### src/rtl/pipe_stage_skid_pkg.sv
// Shared constants for the pipeline-stage skid register: FSM state encodings,
// default widths and per-stage payload widths used by the instantiating stages.
package pipe_stage_skid_pkg;

  typedef enum logic [1:0] {
    PS_EMPTY = 2'd0,
    PS_ONE   = 2'd1,
    PS_FULL  = 2'd2
  } ps_state_e;

  localparam int DEF_DATA_W     = 128;
  localparam int DEF_PC_W       = 32;
  localparam int DEF_PERF_CNT_W = 16;

  localparam int IFID_PAYLOAD_W  = 32;
  localparam int IDEX_PAYLOAD_W  = 128;
  localparam int EXMEM_PAYLOAD_W = 80;
  localparam int MEMWB_PAYLOAD_W = 40;

endpackage

### src/rtl/pipe_entry_reg.sv
// One {data, pc, pred} entry of the skid stage; clear has priority over load.
module pipe_entry_reg
  import pipe_stage_skid_pkg::*;
#(
  parameter int DATA_W = DEF_DATA_W,
  parameter int PC_W   = DEF_PC_W
) (
  input  logic              clk,
  input  logic              load,
  input  logic              clear,
  input  logic [DATA_W-1:0] d_data,
  input  logic [PC_W-1:0]   d_pc,
  input  logic              d_pred,
  output logic [DATA_W-1:0] q_data,
  output logic [PC_W-1:0]   q_pc,
  output logic              q_pred
);

  always_ff @(posedge clk) begin
    if (clear) begin
      q_data <= '0;
      q_pc   <= '0;
      q_pred <= 1'b0;
    end else if (load) begin
      q_data <= d_data;
      q_pc   <= d_pc;
      q_pred <= d_pred;
    end
  end

endmodule

### src/rtl/pipe_stage_skid.sv
// Valid/ready pipeline-stage register with a 2-entry skid buffer and registered in_ready.
// Optional stall/bubble counters are built when PIPE_PERF_CNT_EN is defined.
module pipe_stage_skid
  import pipe_stage_skid_pkg::*;
#(
  parameter int DATA_W      = DEF_DATA_W,
  parameter int PC_W        = DEF_PC_W,
  parameter int ZERO_BUBBLE = 1,
  parameter int PERF_CNT_W  = DEF_PERF_CNT_W
) (
  input  logic              clk,
  input  logic              rst_n,
  input  logic              flush,
  input  logic              in_valid,
  output logic              in_ready,
  input  logic [DATA_W-1:0] in_data,
  input  logic [PC_W-1:0]   in_pc,
  input  logic              in_pred,
  output logic              out_valid,
  input  logic              out_ready,
  output logic [DATA_W-1:0] out_data,
  output logic [PC_W-1:0]   out_pc,
  output logic              out_pred
`ifdef PIPE_PERF_CNT_EN
  ,
  output logic [PERF_CNT_W-1:0] perf_stall_cnt,
  output logic [PERF_CNT_W-1:0] perf_bubble_cnt
`endif
);

  ps_state_e state_p1, state_nxt;
  logic      in_ready_p1;
  logic      in_fire, out_fire, kill;
  logic      main_load, main_sel_skid, main_drain, skid_load, skid_drain;
  logic      main_clear, skid_clear;

  logic [DATA_W-1:0] skid_data, main_d_data;
  logic [PC_W-1:0]   skid_pc, main_d_pc;
  logic              skid_pred, main_d_pred;

  assign in_ready  = in_ready_p1;
  assign out_valid = (state_p1 != PS_EMPTY);
  assign in_fire   = in_valid & in_ready_p1;
  assign out_fire  = out_valid & out_ready;
  assign kill      = ~rst_n | flush;

  always_comb begin
    state_nxt     = state_p1;
    main_load     = 1'b0;
    main_sel_skid = 1'b0;
    main_drain    = 1'b0;
    skid_load     = 1'b0;
    skid_drain    = 1'b0;
    case (state_p1)
      PS_EMPTY: begin
        if (in_fire) begin
          main_load = 1'b1;
          state_nxt = PS_ONE;
        end
      end
      PS_ONE: begin
        if (in_fire && out_fire) begin
          main_load = 1'b1;
        end else if (in_fire) begin
          skid_load = 1'b1;
          state_nxt = PS_FULL;
        end else if (out_fire) begin
          main_drain = 1'b1;
          state_nxt  = PS_EMPTY;
        end
      end
      PS_FULL: begin
        // in_ready is low here, so only the drain side can move
        if (out_fire) begin
          main_load     = 1'b1;
          main_sel_skid = 1'b1;
          skid_drain    = 1'b1;
          state_nxt     = PS_ONE;
        end
      end
      default: state_nxt = PS_EMPTY;
    endcase
    if (flush) state_nxt = PS_EMPTY;
  end

  // Stage register: control state; in_ready is precomputed from the next state
  always_ff @(posedge clk) begin
    if (!rst_n) begin
      state_p1    <= PS_EMPTY;
      in_ready_p1 <= 1'b1;
    end else begin
      state_p1    <= state_nxt;
      in_ready_p1 <= (state_nxt != PS_FULL);
    end
  end

  assign main_clear  = kill | ((ZERO_BUBBLE != 0) & main_drain);
  assign skid_clear  = kill | ((ZERO_BUBBLE != 0) & skid_drain);
  assign main_d_data = main_sel_skid ? skid_data : in_data;
  assign main_d_pc   = main_sel_skid ? skid_pc   : in_pc;
  assign main_d_pred = main_sel_skid ? skid_pred : in_pred;

  pipe_entry_reg #(.DATA_W(DATA_W), .PC_W(PC_W)) u_main (
    .clk    (clk),
    .load   (main_load),
    .clear  (main_clear),
    .d_data (main_d_data),
    .d_pc   (main_d_pc),
    .d_pred (main_d_pred),
    .q_data (out_data),
    .q_pc   (out_pc),
    .q_pred (out_pred)
  );

  pipe_entry_reg #(.DATA_W(DATA_W), .PC_W(PC_W)) u_skid (
    .clk    (clk),
    .load   (skid_load),
    .clear  (skid_clear),
    .d_data (in_data),
    .d_pc   (in_pc),
    .d_pred (in_pred),
    .q_data (skid_data),
    .q_pc   (skid_pc),
    .q_pred (skid_pred)
  );

`ifdef PIPE_PERF_CNT_EN
  function automatic logic [PERF_CNT_W-1:0] sat_inc(input logic [PERF_CNT_W-1:0] v);
    return (&v) ? v : v + 1'b1;
  endfunction

  // Counters: reset-only clear, flush leaves them alone
  always_ff @(posedge clk) begin
    if (!rst_n) begin
      perf_stall_cnt  <= '0;
      perf_bubble_cnt <= '0;
    end else begin
      if (out_valid && !out_ready) perf_stall_cnt <= sat_inc(perf_stall_cnt);
      if (!out_valid) perf_bubble_cnt <= sat_inc(perf_bubble_cnt);
    end
  end
`else
  logic unused_perf_w;
  assign unused_perf_w = (PERF_CNT_W > 0);
`endif

endmodule

### config.mk
export PLATFORM = asap7
export DESIGN_NAME = pipe_stage_skid
export DESIGN_NICKNAME = d
export VERILOG_FILES = /design/src/rtl/pipe_stage_skid_pkg.sv /design/src/rtl/pipe_entry_reg.sv /design/src/rtl/pipe_stage_skid.sv
export SDC_FILE = /design/constraint.sdc
export NUM_CORES = 1
export LEC_CHECK = 0
export BUFFER_PORTS_ARGS = -buffer_cell BUFx2_ASAP7_75t_R
export CAP_MARGIN = 25
export CORE_MARGIN = 1.2
export CORE_UTILIZATION = 50
export CORNER = TC
export CTS_CLUSTER_SIZE = 30
export DETAILED_ROUTE_END_ITERATION = 7
export GPL_TIMING_DRIVEN = 0
export PLACE_DENSITY = 0.73
export SLEW_MARGIN = 20
export SYNTH_ARGS = -nofsm -noshare
export SYNTH_HDL_FRONTEND = slang
export SYNTH_HIERARCHICAL = 1
export SYNTH_MINIMUM_KEEP_SIZE = 0
export SYNTH_SLANG_ARGS = --single-unit
export TNS_END_PERCENT = 100
### constraint.sdc
# times in ps, capacitances in fF
create_clock -name clk -period 430 [get_ports clk]
set_clock_uncertainty 10 [all_clocks]
set_input_delay 129 -clock clk [delete_from_list [all_inputs] [get_ports clk]]
set_output_delay 129 -clock clk [all_outputs]
set_load 10 [all_outputs]
### asap7_excerpts/config.mk
# From asap7/config.mk (excerpt)
# A value set with ?= is a default, which the design's own settings replace.
export DONT_USE_CELLS          = *x1p*_ASAP7* *xp*_ASAP7*
export DONT_USE_CELLS          += SDF* ICG*
export IO_PLACER_H             ?= M4
export IO_PLACER_V             ?= M5
export MIN_ROUTING_LAYER       ?= M2
export MIN_CLK_ROUTING_LAYER   ?= M4
export MAX_ROUTING_LAYER       ?= M7
### asap7_excerpts/tech.lef
# From asap7/lef/asap7_tech_1x_201209.lef (excerpt)
LAYER M1
  TYPE ROUTING ;
  DIRECTION VERTICAL ;
  PITCH 0.036 ;
  WIDTH 0.018 ;
END M1
LAYER M2
  TYPE ROUTING ;
  DIRECTION HORIZONTAL ;
  WIDTH 0.018 ;
  PITCH 0.045 0.036 ;
END M2
LAYER M3
  TYPE ROUTING ;
  DIRECTION VERTICAL ;
  PITCH 0.036 ;
  WIDTH 0.018 ;
END M3
LAYER M4
  TYPE ROUTING ;
  DIRECTION HORIZONTAL ;
  PITCH 0.048 ;
  WIDTH 0.024 ;
END M4
LAYER M5
  TYPE ROUTING ;
  DIRECTION VERTICAL ;
  PITCH 0.048 ;
  WIDTH 0.024 ;
END M5
LAYER M6
  TYPE ROUTING ;
  DIRECTION HORIZONTAL ;
  PITCH 0.064 ;
  WIDTH 0.032 ;
END M6
LAYER M7
  TYPE ROUTING ;
  DIRECTION VERTICAL ;
  PITCH 0.064 ;
  WIDTH 0.032 ;
  TYPE ROUTING ;
  DIRECTION VERTICAL ;
END M7
# From asap7/lef/asap7sc7p5t_28_R_1x_220121a.lef (excerpt)
SITE asap7sc7p5t
  CLASS CORE ;
  SIZE 0.054 BY 0.270 ;
END asap7sc7p5t
### asap7_excerpts/setRC.tcl
# From asap7/setRC.tcl (excerpt)
# Resistance in kohm and capacitance in fF, per um of wire. Final timing uses extracted values instead.
set_layer_rc -layer M2 -resistance 4.62311E-02 -capacitance 1.84542E-01
set_layer_rc -layer M3 -resistance 3.63251E-02 -capacitance 1.53955E-01
set_layer_rc -layer M4 -resistance 2.03083E-02 -capacitance 1.89434E-01
set_layer_rc -layer M5 -resistance 1.93005E-02 -capacitance 1.71593E-01
set_layer_rc -layer M6 -resistance 1.18619E-02 -capacitance 1.76146E-01
set_layer_rc -layer M7 -resistance 1.25311E-02 -capacitance 1.47030E-01
set_wire_rc -signal -resistance 3.23151E-02 -capacitance 1.73323E-01
set_wire_rc -clock -resistance 5.13971E-02 -capacitance 1.44549E-01
### asap7_excerpts/cells.lib
/* Parts of the Liberty data used for synthesis and timing (excerpt, values as in the source). It
   holds, for a selection of cell families, the type with the most instances after synthesis of run
   1. Some cells of the worst setup path after layout of run 1 are included. Delay tables are given
   for some arcs of that path. Further tables are examples, with their first few index points only.
   Units and nominal conditions, the same in each file, are given once. Other cells, attributes and
   tables are omitted. */
/* asap7/lib/NLDM/asap7sc7p5t_INVBUF_RVT_TT_nldm_220122.lib.gz */
library (asap7sc7p5t_INVBUF_RVT_TT_nldm_211120) {
  delay_model : table_lookup;
  capacitive_load_unit (1,ff);
  leakage_power_unit : "1pW";
  time_unit : "1ps";
  voltage_unit : "1V";
  input_threshold_pct_fall : 50;
  input_threshold_pct_rise : 50;
  nom_temperature : 25;
  nom_voltage : 0.7;
  output_threshold_pct_fall : 50;
  output_threshold_pct_rise : 50;
  slew_lower_threshold_pct_fall : 10;
  slew_lower_threshold_pct_rise : 10;
  slew_upper_threshold_pct_fall : 90;
  slew_upper_threshold_pct_rise : 90;
  operating_conditions (PVT_0P7V_25C) {
    process : 1;
    temperature : 25;
    voltage : 0.7;
  }
  lu_table_template (delay_template_7x7_x1) {
    variable_1 : input_net_transition;
    variable_2 : total_output_net_capacitance;
  }
  cell (BUFx2_ASAP7_75t_R) {
    area : 0.0729;
    pin (Y) {
      direction : output;
      function : "A";
      timing () {
        related_pin : "A";
        timing_sense : positive_unate;
        timing_type : combinational;
        cell_rise (delay_template_7x7_x1) {
          index_1 ("5, 10, 20, 40, 80, 160, 320");
          index_2 ("1.44, 2.88, 5.76, 11.52, 23.04, 46.08, 92.16");
          values ( \
            "17.1391, 20.4947, 26.5415, 38.1179, 60.9729, 106.576, 197.685", \
            "18.9382, 22.2233, 28.3809, 39.8884, 62.7182, 108.327, 199.436", \
            "22.2077, 25.515, 31.5351, 43.0399, 65.9169, 111.526, 202.637", \
            "27.6291, 31.04, 37.1229, 48.6769, 71.4952, 117.088, 208.215", \
            "34.9755, 38.488, 44.615, 56.2311, 79.1033, 124.755, 215.846", \
            "44.65, 48.4698, 54.6971, 66.3408, 89.2373, 135.164, 226.117", \
            "56.8816, 61.3067, 67.9985, 79.7046, 102.412, 148.057, 239.265" \
          );
        }
      }
    }
    pin (A) {
      direction : input;
      capacitance : 0.534279;
      rise_capacitance : 0.534279;
      fall_capacitance : 0.53423;
    }
  }
  cell (INVx1_ASAP7_75t_R) {
    area : 0.04374;
    leakage_power () {
      value : 51.1588;
    }
    pin (Y) {
      direction : output;
      function : "!A";
    }
    pin (A) {
      direction : input;
      capacitance : 0.619928;
      rise_capacitance : 0.619928;
      fall_capacitance : 0.619647;
    }
  }
}
/* asap7/lib/NLDM/asap7sc7p5t_SEQ_RVT_TT_nldm_220123.lib */
library (asap7sc7p5t_SEQ_RVT_TT_nldm_220123) {
  power_lut_template (passive_power_template_7x1) {
    variable_1 : input_transition_time;
  }
  cell (DFFHQNx1_ASAP7_75t_R) {
    area : 0.2916;
    leakage_power () {
      value : 229.737;
    }
    pin (QN) {
      direction : output;
      function : "IQN";
    }
    pin (CLK) {
      direction : input;
      capacitance : 0.474736;
      rise_capacitance : 0.474467;
      fall_capacitance : 0.474736;
      internal_power () {
        when : "(!D * !QN)";
        fall_power (passive_power_template_7x1) {
          index_1 ("5, 10");
          values ( \
            "0.573837, 0.570405" \
          );
        }
      }
    }
    pin (D) {
      direction : input;
      capacitance : 0.558822;
      rise_capacitance : 0.558822;
      fall_capacitance : 0.555706;
    }
    ff (IQN,IQNN) {
      clocked_on : "CLK";
      next_state : "!D";
    }
  }
}
/* asap7/lib/NLDM/asap7sc7p5t_SIMPLE_RVT_TT_nldm_211120.lib.gz */
library (asap7sc7p5t_SIMPLE_RVT_TT_nldm_211120) {
  lu_table_template (delay_template_7x7_x1) {
    variable_1 : input_net_transition;
    variable_2 : total_output_net_capacitance;
  }
  power_lut_template (power_template_7x7_x1) {
    variable_1 : input_transition_time;
    variable_2 : total_output_net_capacitance;
  }
  cell (NAND2x1_ASAP7_75t_R) {
    area : 0.08748;
    leakage_power () {
      value : 91.2355;
    }
    pin (Y) {
      direction : output;
      function : "(!A) + (!B)";
      timing () {
        related_pin : "B";
        timing_sense : negative_unate;
        timing_type : combinational;
        cell_rise (delay_template_7x7_x1) {
          index_1 ("5, 10, 20, 40, 80, 160, 320");
          index_2 ("0.72, 1.44, 2.88, 5.76, 11.52, 23.04, 46.08");
          values ( \
            "8.419, 11.4826, 17.3441, 28.825, 51.5979, 97.0323, 187.847", \
            "10.162, 13.1686, 19.0423, 30.5922, 53.3917, 98.8044, 189.635", \
            "13.3084, 16.7799, 22.6515, 34.1504, 57.0868, 102.469, 193.251", \
            "17.7759, 22.5123, 29.8862, 41.8162, 64.6018, 110.272, 200.694", \
            "24.1527, 30.6965, 40.686, 55.8825, 79.3889, 124.63, 215.237", \
            "33.4962, 42.2914, 56.0224, 77.1194, 108.249, 155.287, 246.146", \
            "47.5216, 58.9688, 78.0247, 106.629, 149.89, 212.137, 307.112" \
          );
        }
      }
      internal_power () {
        related_pin : "B";
        rise_power (power_template_7x7_x1) {
          index_1 ("5, 10, 20");
          index_2 ("0.72, 1.44");
          values ( \
            "0.193895, 0.201608", \
            "0.186267, 0.19231", \
            "0.178721, 0.183319" \
          );
        }
      }
    }
    pin (A) {
      direction : input;
      capacitance : 0.990183;
      rise_capacitance : 0.990183;
      fall_capacitance : 0.953971;
    }
    pin (B) {
      direction : input;
      capacitance : 0.990331;
      rise_capacitance : 0.988843;
      fall_capacitance : 0.990331;
    }
  }
}
# Cells and area after synthesis of run 1, for the excerpt's cell types
[synth_cells_by_type] cell_type="NAND2x1" count=326 area_um2=28.518
[synth_cells_by_type] cell_type="DFFHQNx1" count=325 area_um2=94.770
[synth_cells_by_type] cell_type="INVx1" count=325 area_um2=14.216
[synth_cells_by_type] cell_type="BUFx2" count=31 area_um2=2.260
[synth_cells_by_type] cell_type="types not in the excerpt (18)" count=1095 area_um2=111.770
[synth_cells_by_type] cell_type="all cells" count=2102 area_um2=251.534

# Worst setup path after layout of run 1, arc by arc
# With extracted wires. A load is pins plus wire; the timer also models wire resistance, so a delay can differ from the table's value at that load.
[layout_path_start] kind="register -> output" launch_clock_arrival_ps=91.7
[layout_path_arcs] cell_type="DFFHQNx1" pins="CLK->QN" edge_in_out="rise->fall" input_wire_delay_ps=0.0 in_slew_ps=17.4 load_cap_fF=5.19 cell_delay_ps=72.9
[layout_path_arcs] cell_type="NAND2x1" pins="B->Y" edge_in_out="fall->rise" input_wire_delay_ps=0.4 in_slew_ps=51.7 load_cap_fF=0.90 cell_delay_ps=21.0
[layout_path_arcs] cell_type="BUFx2" pins="A->Y" edge_in_out="rise->rise" input_wire_delay_ps=0.1 in_slew_ps=23.2 load_cap_fF=10.33 cell_delay_ps=41.0
[layout_capture] t_arrival_ps=228.1 t_required_ps=291.0 path_slack_ps=62.9

==> results of run 1 <==
## cell families (layout without fill, tap and decap cells)
family	Yosys count	count (layout)
simple gates	821	821
compound gates	486	486
buf+inv	469	831
flops	325	325
xor+xnor	1	1
## cells in the final DEF, fill, tap and decap left out, types with 4 or more instances in the layout
master / count
BUFx2: 363
NAND2x1: 326
INVx1: 325
DFFHQNx1: 325
OR2x2: 324
AOI21x1: 323
AND2x2: 163
AO21x1: 82
AO21x2: 79
BUFx6f: 71
BUFx3: 29
BUFx16f: 16
BUFx12f: 5
BUFx4f: 4
BUFx10: 4
BUFx4: 4
## sequential cells by signal (all words and copies together) (netlist names)
register,cells
u_main/q_pred,1
u_main/q_data,128
in_ready,1
u_skid/q_pred,1
state_p1,2
u_skid/q_pc,32
u_main/q_pc,32
u_skid/q_data,128
## final cells by class
cell class	count	area (sq um)
timing repair buffer	328	23.91
buffer	143	17.22
inverter	326	14.29
multi-input combinational	1308	125.3
fill	2685	206.2
clock buffer	31	8.194
tap	164	4.782
sequential	325	94.77
clock inverter	3	0.3208
## metal layers
layer	routed length, microns	share of wire (%)	global-route usage (%)
M7	0	0	0
M6	0	0	0
M5	239	4.5	2.843
M4	450	8.5	3.274
M3	2399	45	20.02
M2	2196	42	23.75
## worst min path at each step
stage | start | endpoint
after global routing | in_pc[17] | u_skid/q_pc[17]$_SDFFE_PP0P_
after CTS | in_pc[26] | u_skid/q_pc[26]$_SDFFE_PP0P_
after global placement | u_skid/q_data[117]$_SDFFE_PP0P_ | u_skid/q_data[117]$_SDFFE_PP0P_
after detailed placement | u_main/q_data[82]$_SDFFE_PP0P_ | u_main/q_data[82]$_SDFFE_PP0P_
after floorplan | u_main/q_data[125]$_SDFFE_PP0P_ | u_main/q_data[125]$_SDFFE_PP0P_
final | in_data[120] | u_skid/q_data[120]$_SDFFE_PP0P_
## critical path: cells and delay by family, from the launching register on
family / cells / cell delay (ps)
buffers and inverters: 1 / 41
flip-flops: 1 / 73
AND/OR/NAND/NOR: 1 / 21
## power by group
| group | internal [mW] | switching (mW) |
|---|---|---|
| registers | 0.919 | 0.00924 |
| logic | 0.108 | 0.182 |
| clock network | 0.405 | 0.322 |
| total | 1.43 | 0.513 |
## metrics by stage
stage / hold WS [ps] / setup slack, ps / util [%] / std cells / area [sq um]
after CTS: 44.85 / 59.66 / 58.34 / 2628 / 288.7
after floorplan: 55.26 / 107.4 / - / 2102 / 251.5
final: 49.36 / 62.89 / 58.34 / 2628 / 288.7
after global placement: 56.38 / 28.17 / 56.62 / 2594 / 280.2
after global routing: 44.38 / 55.80 / 58.34 / 2628 / 288.7
after detailed placement: 56.47 / 31.15 / 56.62 / 2594 / 280.2
==> impl_metrics.tcl, run 1 <==
set metrics [dict create \
    status "completed" \
    slew_headroom_pct 77.68 \
    worst-path-max-fanout 6 \
    synth_flop_cell "DFFHQNx1" \
    syn_inst 2102 \
    setup-tns-final_ps 0 \
    cts_buffer_depth 3 \
    setup-violations-final 0 \
    syn_area_sq_um 251.5 \
    worstPathRequired_ps 291 \
    max_clock_freq_mhz 2724 \
    finalNetCount 2617 \
    synth_common_cells "326 x NAND2x1, 325 x DFFHQNx1, 325 x INVx1" \
    max-cap-violations 0 \
    synth_compound_area_share_pct 21.13 \
    grt_pass1_wl_mm 8.262 \
    vias 16570 \
    synth_xor_xnor_area_share_pct 0.06376 \
    critPathCaptureType "output port" \
    hpwl_mm 4.050 \
    insertion_delay_ps 91 \
    worstMarginPinSlew_ps 71.43 \
    yosys.area_share.adder_pct 0 \
    grt_max_degree 24 \
    die_x_microns 24.83 \
    powerDensity_nw_per_um2 6737 \
    cts_buffers 19 \
    min_period_over_period_pct 85.37 \
    slew_violations 0 \
    cts_sinks 325 \
    ios 329 \
    peakVddDrop_mv 3.900 \
    netlist.area_leader.share_pct 37.68 \
    syn_avg_cell_area_sq_um 0.1197 \
    core_region_area_sq_um 495.0 \
    synth.distinct_cells 22 \
    slowest_stage "DFFHQNx1" \
    worstReg2RegStart "state_p1[1]$_SDFF_PN0_" \
    routedWlPerCell_microns 2.011 \
    routabilityCongestion 0.5488 \
    postCtsSetupBuffers 0 \
    drtPass1Iterations 3 \
    worstSetupEndpoint "out_valid" \
    die_h_microns 24.83 \
    hold_buffers 0 \
    cts.clk_slew.worst_paths_ps 18 \
    cp.arrival_ps 228 \
    reg2reg_depth 9 \
    initial_core_util_pct 50.82 \
    hold_path.class "primary input to flip-flop" \
    synth_seq_cells 325 \
    synth_warnings 34 \
    syn-num-nets 2268 \
    startpoint "state_p1[0]$_SDFF_PN0_" \
    yosys.area_share.simple_pct 28.61 \
    postRouteAntennaNets 0 \
    finalCriticalPeriod_ps 367.1 \
    wl_mm 5.284 \
    cts_root_buf "BUFx8" \
    cts_resized 0 \
    power.leakage_nw 293.8 \
    ys_seq_area_share_pct 37.68 \
    r2r_slack_ps 79 \
    critPathKind "flip-flop to output port" \
    routed_via_density 6.305 \
    h-tree-depth 1 \
    startpoint_type "flip-flop" \
    hold_viol_final 0 \
    synthTopCellsByArea "DFFHQNx1 38%, AOI21x1 15%, NAND2x1 11%" \
    syn_to_final_growth_pct 14.79 \
    drtIter0Drc 178 \
    worstHoldPathCells 3 \
    synth_comb_area_leader "simple AND/OR/NAND/NOR gates" \
    grt_overflow 0 \
    rsz0062_at_grt "false" \
    synth_top_cell_by_area "DFFHQNx1" \
    portBuffers 328 \
    finalPower_mw 1.945 \
    async_flop_share_pct 0 \
    r2r-end "u_skid/q_data[111]$_SDFFE_PP0P_" \
    drive_gt1_share_pct 43.63 \
    dieArea_sq_um 616.5 \
    row_count 82 \
    drc 0 \
    grt_use_total_pct 10.21 \
    grt_pass1_vias 16300 \
    cts_tree "built" \
    post-synth-top-count-cell "NAND2x1" \
    cp_cell_sequence "NAND2x1 > BUFx2" \
    diodes 0 \
    cpPeakStageDelay_ps 73 \
]
Note: power is estimated with default switching activity, not from simulation.
==> inputs of run 2 (changes only) <==
CAP_MARGIN = 40   (was 25)
RECOVER_POWER = 100   (was unset)
==> run 2 against run 1 <==
Final area fell by 0.73%. Sequential power about the same. Worst setup slack got worse by 16 ps. Combinational power down 2%. Cell count stayed put. Clock power hardly changed. Count of clock-buffer cells in the layout stayed put. Via count grew 0.48%. Critical endpoint is now u_skid/q_data[94]$_SDFFE_PP0P_. Critical path depth rose by 7. First-iteration DRC count up 1.7%. Highest routed layer unchanged.
==> impl_metrics.tcl, run 2 (same netlist as run 1, synthesis figures left out) <==
set metrics [dict create \
    max-cap-violations 0 \
    grt_pass1_wl_mm 8.262 \
    grt_pass1_vias 16300 \
    final_common_cell "BUFx2" \
    combPwrFrac_pct 14.7 \
    reg2reg_depth 9 \
    drc 0 \
    die_x_microns 24.83 \
    drive_gt1_share_pct 43.59 \
    die_h_microns 24.83 \
    fin_ws_ps 47.02 \
    worstReg2RegStart "state_p1[1]$_SDFF_PN0_" \
    seqCellArea_sq_um 94.77 \
    placedInstanceArea_sq_um 280.2 \
    netSwitchingPower_mw 0.5127 \
    portBuffers 328 \
    drtPass1Iterations 4 \
    multi_input_area_sq_um 125.2 \
    hold_buffers 0 \
    postCtsSetupBuffers 0 \
    hold_path_end "u_skid/q_data[120]$_SDFFE_PP0P_" \
    slowest_stage "DFFHQNx1" \
    cp.arrival_ps 446 \
    drtIter0Drc 181 \
    h-tree-depth 1 \
    grt_use_total_pct 10.21 \
    cts_buffers 19 \
    cts_tree "built" \
    most-common-layout-cells "395 x BUFx2, 326 x INVx1, 326 x NAND2x1" \
    min-delay-start "in_data[120]" \
    fillCellCount 2703 \
    slew_violations 0 \
    hold_viol_final 0 \
    cpMostUsedCell "BUFx2" \
    insertion_delay_ps 92 \
    cts_resized 0 \
    grt_overflow 0 \
    vias 16650 \
    cts.clk_slew.worst_paths_ps 19 \
    status "completed" \
    power_frac_clock_pct 37.5 \
    critPathKind "flip-flop to flip-flop" \
    startpoint_type "flip-flop" \
    peakVddDrop_mv 3.893 \
    syn_to_final_growth_pct 13.96 \
    diodes 0 \
    postRouteAntennaNets 0 \
    hold_path.class "primary input to flip-flop" \
    routabilityCongestion 0.5488 \
    slew_headroom_pct 77.88 \
    design_area_sq_um 286.6 \
    cts_buffer_depth 3 \
    seq_power_share_pct 47.8 \
    setup-tns-final_ps 0 \
    p_int_mw 1.427 \
    reg_top3 "u_main/q_data (128), u_skid/q_data (128)" \
    worstPathRequired_ps 493 \
    max_clock_freq_mhz 2611 \
    routed_via_density 6.335 \
    power.leakage_nw 288.2 \
    dieArea_sq_um 616.5 \
    cpPeakStageDelay_ps 65 \
    cts_sinks 325 \
    initial_core_util_pct 50.82 \
    dpl_worst_slack_ps 31.15 \
    row_count 82 \
    cp_cell_sequence "INVx1 > AND2x2 > NAND2x2 > BUFx2 > NAND2x1 > BUFx2 > BUFx4f > BUFx2 > AOI21x1" \
    core_region_area_sq_um 495.0 \
    min_period_over_period_pct 89.06 \
    swShare_pct 26.43 \
    powerDensity_nw_per_um2 6768 \
    r2r-end "u_skid/q_data[94]$_SDFFE_PP0P_" \
    hold_slack_ps 48.42 \
    crit_buf_inv 5 \
    r2r_slack_ps 47 \
    setup-violations-final 0 \
    ios 329 \
    finalNetCount 2617 \
    cp_top_family "buffers and inverters" \
    worstMarginPinSlew_ps 70.77 \
    grt_max_degree 24 \
    worstHoldPathCells 3 \
    critPathCaptureType "flip-flop" \
    finalCriticalPeriod_ps 383.0 \
    wl_mm 5.278 \
    cts_root_buf "BUFx8" \
    routedWlPerCell_microns 2.008 \
    worst-path-max-fanout 10 \
    rsz0062_at_grt "false" \
    hpwl_mm 4.050 \
]
==> run 2: final cells by class <==
class                   instances  area share, %
well taps                     164          1.668
flip-flops and latches        325          33.06
clock inverters                 3         0.1119
repair buffers                328          8.342
multi-input cells            1308          43.68
inverters                     326          4.975
clock buffers                  31          2.859
plain buffers                 143          5.305
==> run 2: metal layers <==
| layer | global-route usage, % | routed length (microns) | vias to the layer above |
|---|---|---|---|
| M7 | 0 | 0 | - |
| M6 | 0 | 0 | 0 |
| M5 | 2.843 | 239 | 0 |
| M4 | 3.274 | 470 | 193 |
| M3 | 20.02 | 2393 | 743 |
| M2 | 23.75 | 2174 | 8672 |
| M1 | - | - | 7041 |
==> run 2: worst register-to-register path: stages, from the launching register on <==
cell,delay (ps)
DFFHQNx1,65
INVx1,25
AND2x2,33
NAND2x2,30
BUFx2,45
NAND2x1,13
BUFx2,33
BUFx4f,36
BUFx2,49
AOI21x1,25
==> run 2: stage by stage <==
step | std cells | util, % | power [mW]
detailed placement | 2594 | 56.62 | 1.250
CTS | 2628 | 58.34 | 1.956
global placement | 2594 | 56.62 | 1.249
floorplan | 2102 | - | 1.175
global route | 2628 | 57.91 | 1.983
finish | 2628 | 57.91 | 1.940
==> run 2: worst max path at each step <==
stage	from	to	cells after the start	slack, ps
after detailed placement	out_ready	u_skid/q_data[64]$_SDFFE_PP0P_	8	31
after CTS	state_p1[0]$_SDFF_PN0_	out_valid	2	60
after global routing	state_p1[1]$_SDFF_PN0_	u_skid/q_data[94]$_SDFFE_PP0P_	9	30
after floorplan	out_ready	u_skid/q_data[106]$_SDFFE_PP0P_	7	107
after global placement	out_ready	u_skid/q_data[110]$_SDFFE_PP0P_	8	28
final	state_p1[1]$_SDFF_PN0_	u_skid/q_data[94]$_SDFFE_PP0P_	9	47
==> run 2: power groups by stage <==
stage	logic, mW	clock network [mW]	registers, mW
floorplan	0.218	0	0.957
global route	0.297	0.759	0.927
global placement	0.291	0	0.958
detailed placement	0.292	0	0.958
CTS	0.292	0.735	0.929
finish	0.285	0.728	0.928
==> inputs of run 3 (changes only) <==
ABC_AREA = 1   (was unset)
CORE_ASPECT_RATIO = 1.1   (was unset)
PLACE_DENSITY = unset   (was 0.73)
PLACE_DENSITY_LB_ADDON = 0.08   (was unset)
==> run 3 against run 2 <==
Global-route usage hardly changed. Critical path depth is 5 lower. Non-clock buffer count is 14 higher. Worst setup slack worse by 29 ps. Cell count is 7.6% higher. Sequential power is 0.8% higher. Synthesized cell count is 8.8% higher. Area after synthesis is 15% higher.
==> impl_metrics.tcl, run 3 <==
set metrics [dict create \
    synth.distinct_cells 17 \
    cts_buffer_depth 3 \
    routed_via_density 6.291 \
    syn_to_final_growth_pct 10.89 \
    slew_headroom_pct 68.15 \
    p_int_mw 1.413 \
    cts.clk_slew.worst_paths_ps 19 \
    netlist.area_leader.share_pct 32.77 \
    worstReg2RegStart "state_p1[1]$_SDFF_PN0_" \
    r2r_slack_ps 21 \
    m2Wirelength_mm 2.247 \
    routabilityCongestion 0.5619 \
    diodes 0 \
    cp.arrival_ps 273 \
    dpl_worst_slack_ps -23.72 \
    slowest_stage "DFFHQNx1" \
    setup-violations-final 0 \
    initial_core_util_pct 50.96 \
    ys_seq_area_share_pct 32.77 \
    worstHoldPathCells 3 \
    hold_viol_final 0 \
    postCtsSetupBuffers 0 \
    synth_warnings 34 \
    r2r-end "u_main/q_data[71]$_SDFFE_PP0P_" \
    hold_path.class "primary input to flip-flop" \
    fin_ws_ps 18.49 \
    drtPass1Iterations 4 \
    wl_mm 5.838 \
    syn_area_sq_um 289.2 \
    power_frac_clock_pct 33.9 \
    m4_length_microns 545 \
    finalCriticalPeriod_ps 411.5 \
    syn_inst 2286 \
    grt_pass1_vias 17410 \
    hpwl_mm 4.686 \
    h-tree-depth 1 \
    die_x_microns 25.33 \
    rsz0062_at_grt "false" \
    dp_cells 2798 \
    slew_violations 0 \
    core_region_area_sq_um 567.4 \
    cts_root_buf "BUFx8" \
    reg_top3 "u_main/q_data (128), u_skid/q_data (128)" \
    max-cap-violations 0 \
    dieArea_sq_um 699.6 \
    worstMarginPinSlew_ps 101.9 \
    combPwrFrac_pct 20.2 \
    grt_max_degree 23 \
    finalNetCount 2800 \
    syn-num-nets 2452 \
    die_h_microns 27.62 \
    setup-tns-final_ps 0 \
    status "completed" \
    final_common_cell "OAI21x1" \
    synth_flop_cell "DFFHQNx1" \
    cp_cell_sequence "BUFx2 > BUFx4f > NAND2x1 > BUFx3" \
    row_count 92 \
    min_period_over_period_pct 95.70 \
    cts_sinks 325 \
    peakVddDrop_mv 2.737 \
    drive_gt1_share_pct 30.86 \
    insertion_delay_ps 92 \
    synth_top_cell_by_area "DFFHQNx1" \
    cp_top_family "buffers and inverters" \
    critPathKind "flip-flop to output port" \
    seq_power_share_pct 45.9 \
    grt_pass1_wl_mm 9.282 \
    drc 0 \
    grt_overflow 0 \
    cpPeakStageDelay_ps 48 \
    synthTopCellsByArea "DFFHQNx1 33%, OAI21x1 26%, NOR2x2 18%" \
    postRouteAntennaNets 0 \
    powerDensity_nw_per_um2 6351 \
    reg2reg_depth 10 \
    cts_tree "built" \
    drtIter0Drc 101 \
    async_flop_share_pct 0 \
    wl_m3_mm 2.758 \
    final_cells 2828 \
    hold_buffers 0 \
    min-delay-start "in_pc[26]" \
    max_clock_freq_mhz 2430 \
    cts_resized 2 \
    netSwitchingPower_mw 0.6232 \
    synth_common_cells "646 x OAI21x1, 490 x INVx1, 360 x NOR2x2" \
    crit_buf_inv 3 \
    grt_use_total_pct 10.23 \
    cts_buffers 19 \
    ios 329 \
    hold_path_end "u_skid/q_pc[26]$_SDFFE_PP0P_" \
    power.leakage_nw 285.2 \
    post-synth-top-count-cell "OAI21x1" \
    portBuffers 328 \
    synth_seq_cells 325 \
    routedWlPerCell_microns 2.064 \
    worst-path-max-fanout 19 \
    swShare_pct 30.60 \
    syn_avg_cell_area_sq_um 0.1265 \
    worstPathRequired_ps 291 \
    most-common-layout-cells "646 x OAI21x1, 491 x INVx1, 412 x BUFx2" \
    critPathCaptureType "output port" \
    startpoint_type "flip-flop" \
    vias 17790 \
]
-- run 3: cell types whose count changed in the layout (fill, tap and decap cells not counted), sizes merged, moves of 13 or more --
cell   change
AO21     -161
OAI21    +646
AND2     -164
INV      +167
NOR2     +645
AOI21    -320
OR2      -324
BUF       +13
NAND2    -318
-- run 3: per-layer routing --
| layer | share of wire [%] | track usage (%) |
|---|---|---|
| M6 | 0.017 | 0 |
| M5 | 4.9 | 2.908 |
| M3 | 47 | 20.26 |
| M4 | 9.3 | 4.055 |
| M2 | 38 | 22.76 |
| M7 | 0 | 0 |
-- run 3: cells by family after synthesis --
| kind of cell | after synthesis | synth area share [%] |
|---|---|---|
| flip-flops | 325 | 32.77 |
| buffers and inverters | 653 | 13.85 |
| AND/OR/NAND/NOR | 659 | 27.20 |
| AO/OA/AOI/OAI | 649 | 26.18 |
-- run 3: layout make-up --
type / count / area (sq um)
Inverter: 495 / 21.80
Clock inverter: 1 / 0.1458
Sequential cell: 325 / 94.77
Clock buffer: 30 / 7.625
Fill cell: 3149 / 246.8
Buffer: 157 / 16.39
Timing Repair Buffer: 328 / 23.93
Tap cell: 184 / 5.365
Multi-Input combinational cell: 1308 / 150.6
-- run 3: worst max-delay path by stage --
stage                      startpoint                               to  cells past startpoint
2_1_floorplan               out_ready  u_skid/q_data[100]$_SDFFE_PP0P_                     10
3_3_place_gp                out_ready   u_skid/q_data[69]$_SDFFE_PP0P_                     11
3_5_place_dp                out_ready   u_skid/q_data[66]$_SDFFE_PP0P_                     11
4_1_cts        state_p1[1]$_SDFF_PN0_                        out_valid                      4
5_1_grt        state_p1[1]$_SDFF_PN0_   u_main/q_data[71]$_SDFFE_PP0P_                     10
6_report       state_p1[1]$_SDFF_PN0_                        out_valid                      4
-- run 3: worst min-delay path, cell delays in order --
cell	delay [ps]
BUFx2	18
NOR2x1	11
NOR2x1	10
-- run 3: through the flow --
| stage | util, % | area (sq um) | power (mW) | hold WS (ps) |
|---|---|---|---|---|
| finish | 56.51 | 320.6 | 2.036 | 49.02 |
| global route | 56.51 | 320.6 | 2.089 | 43.81 |
| CTS | 57.49 | 326.2 | 2.074 | 46.19 |
| detailed placement | 56.12 | 318.4 | 1.401 | 57.42 |
| global placement | 56.12 | 318.4 | 1.398 | 57.00 |
| floorplan | - | 289.2 | 1.299 | 54.52 |
-- run 3: power groups by stage --
stage               clock network (mW)  logic (mW)  registers (mW)
CTS                              0.702       0.436           0.936
global placement                     0       0.433           0.965
floorplan                            0       0.334           0.965
detailed placement                   0       0.435           0.966
finish                           0.689       0.412           0.935
global route                     0.724       0.432           0.933
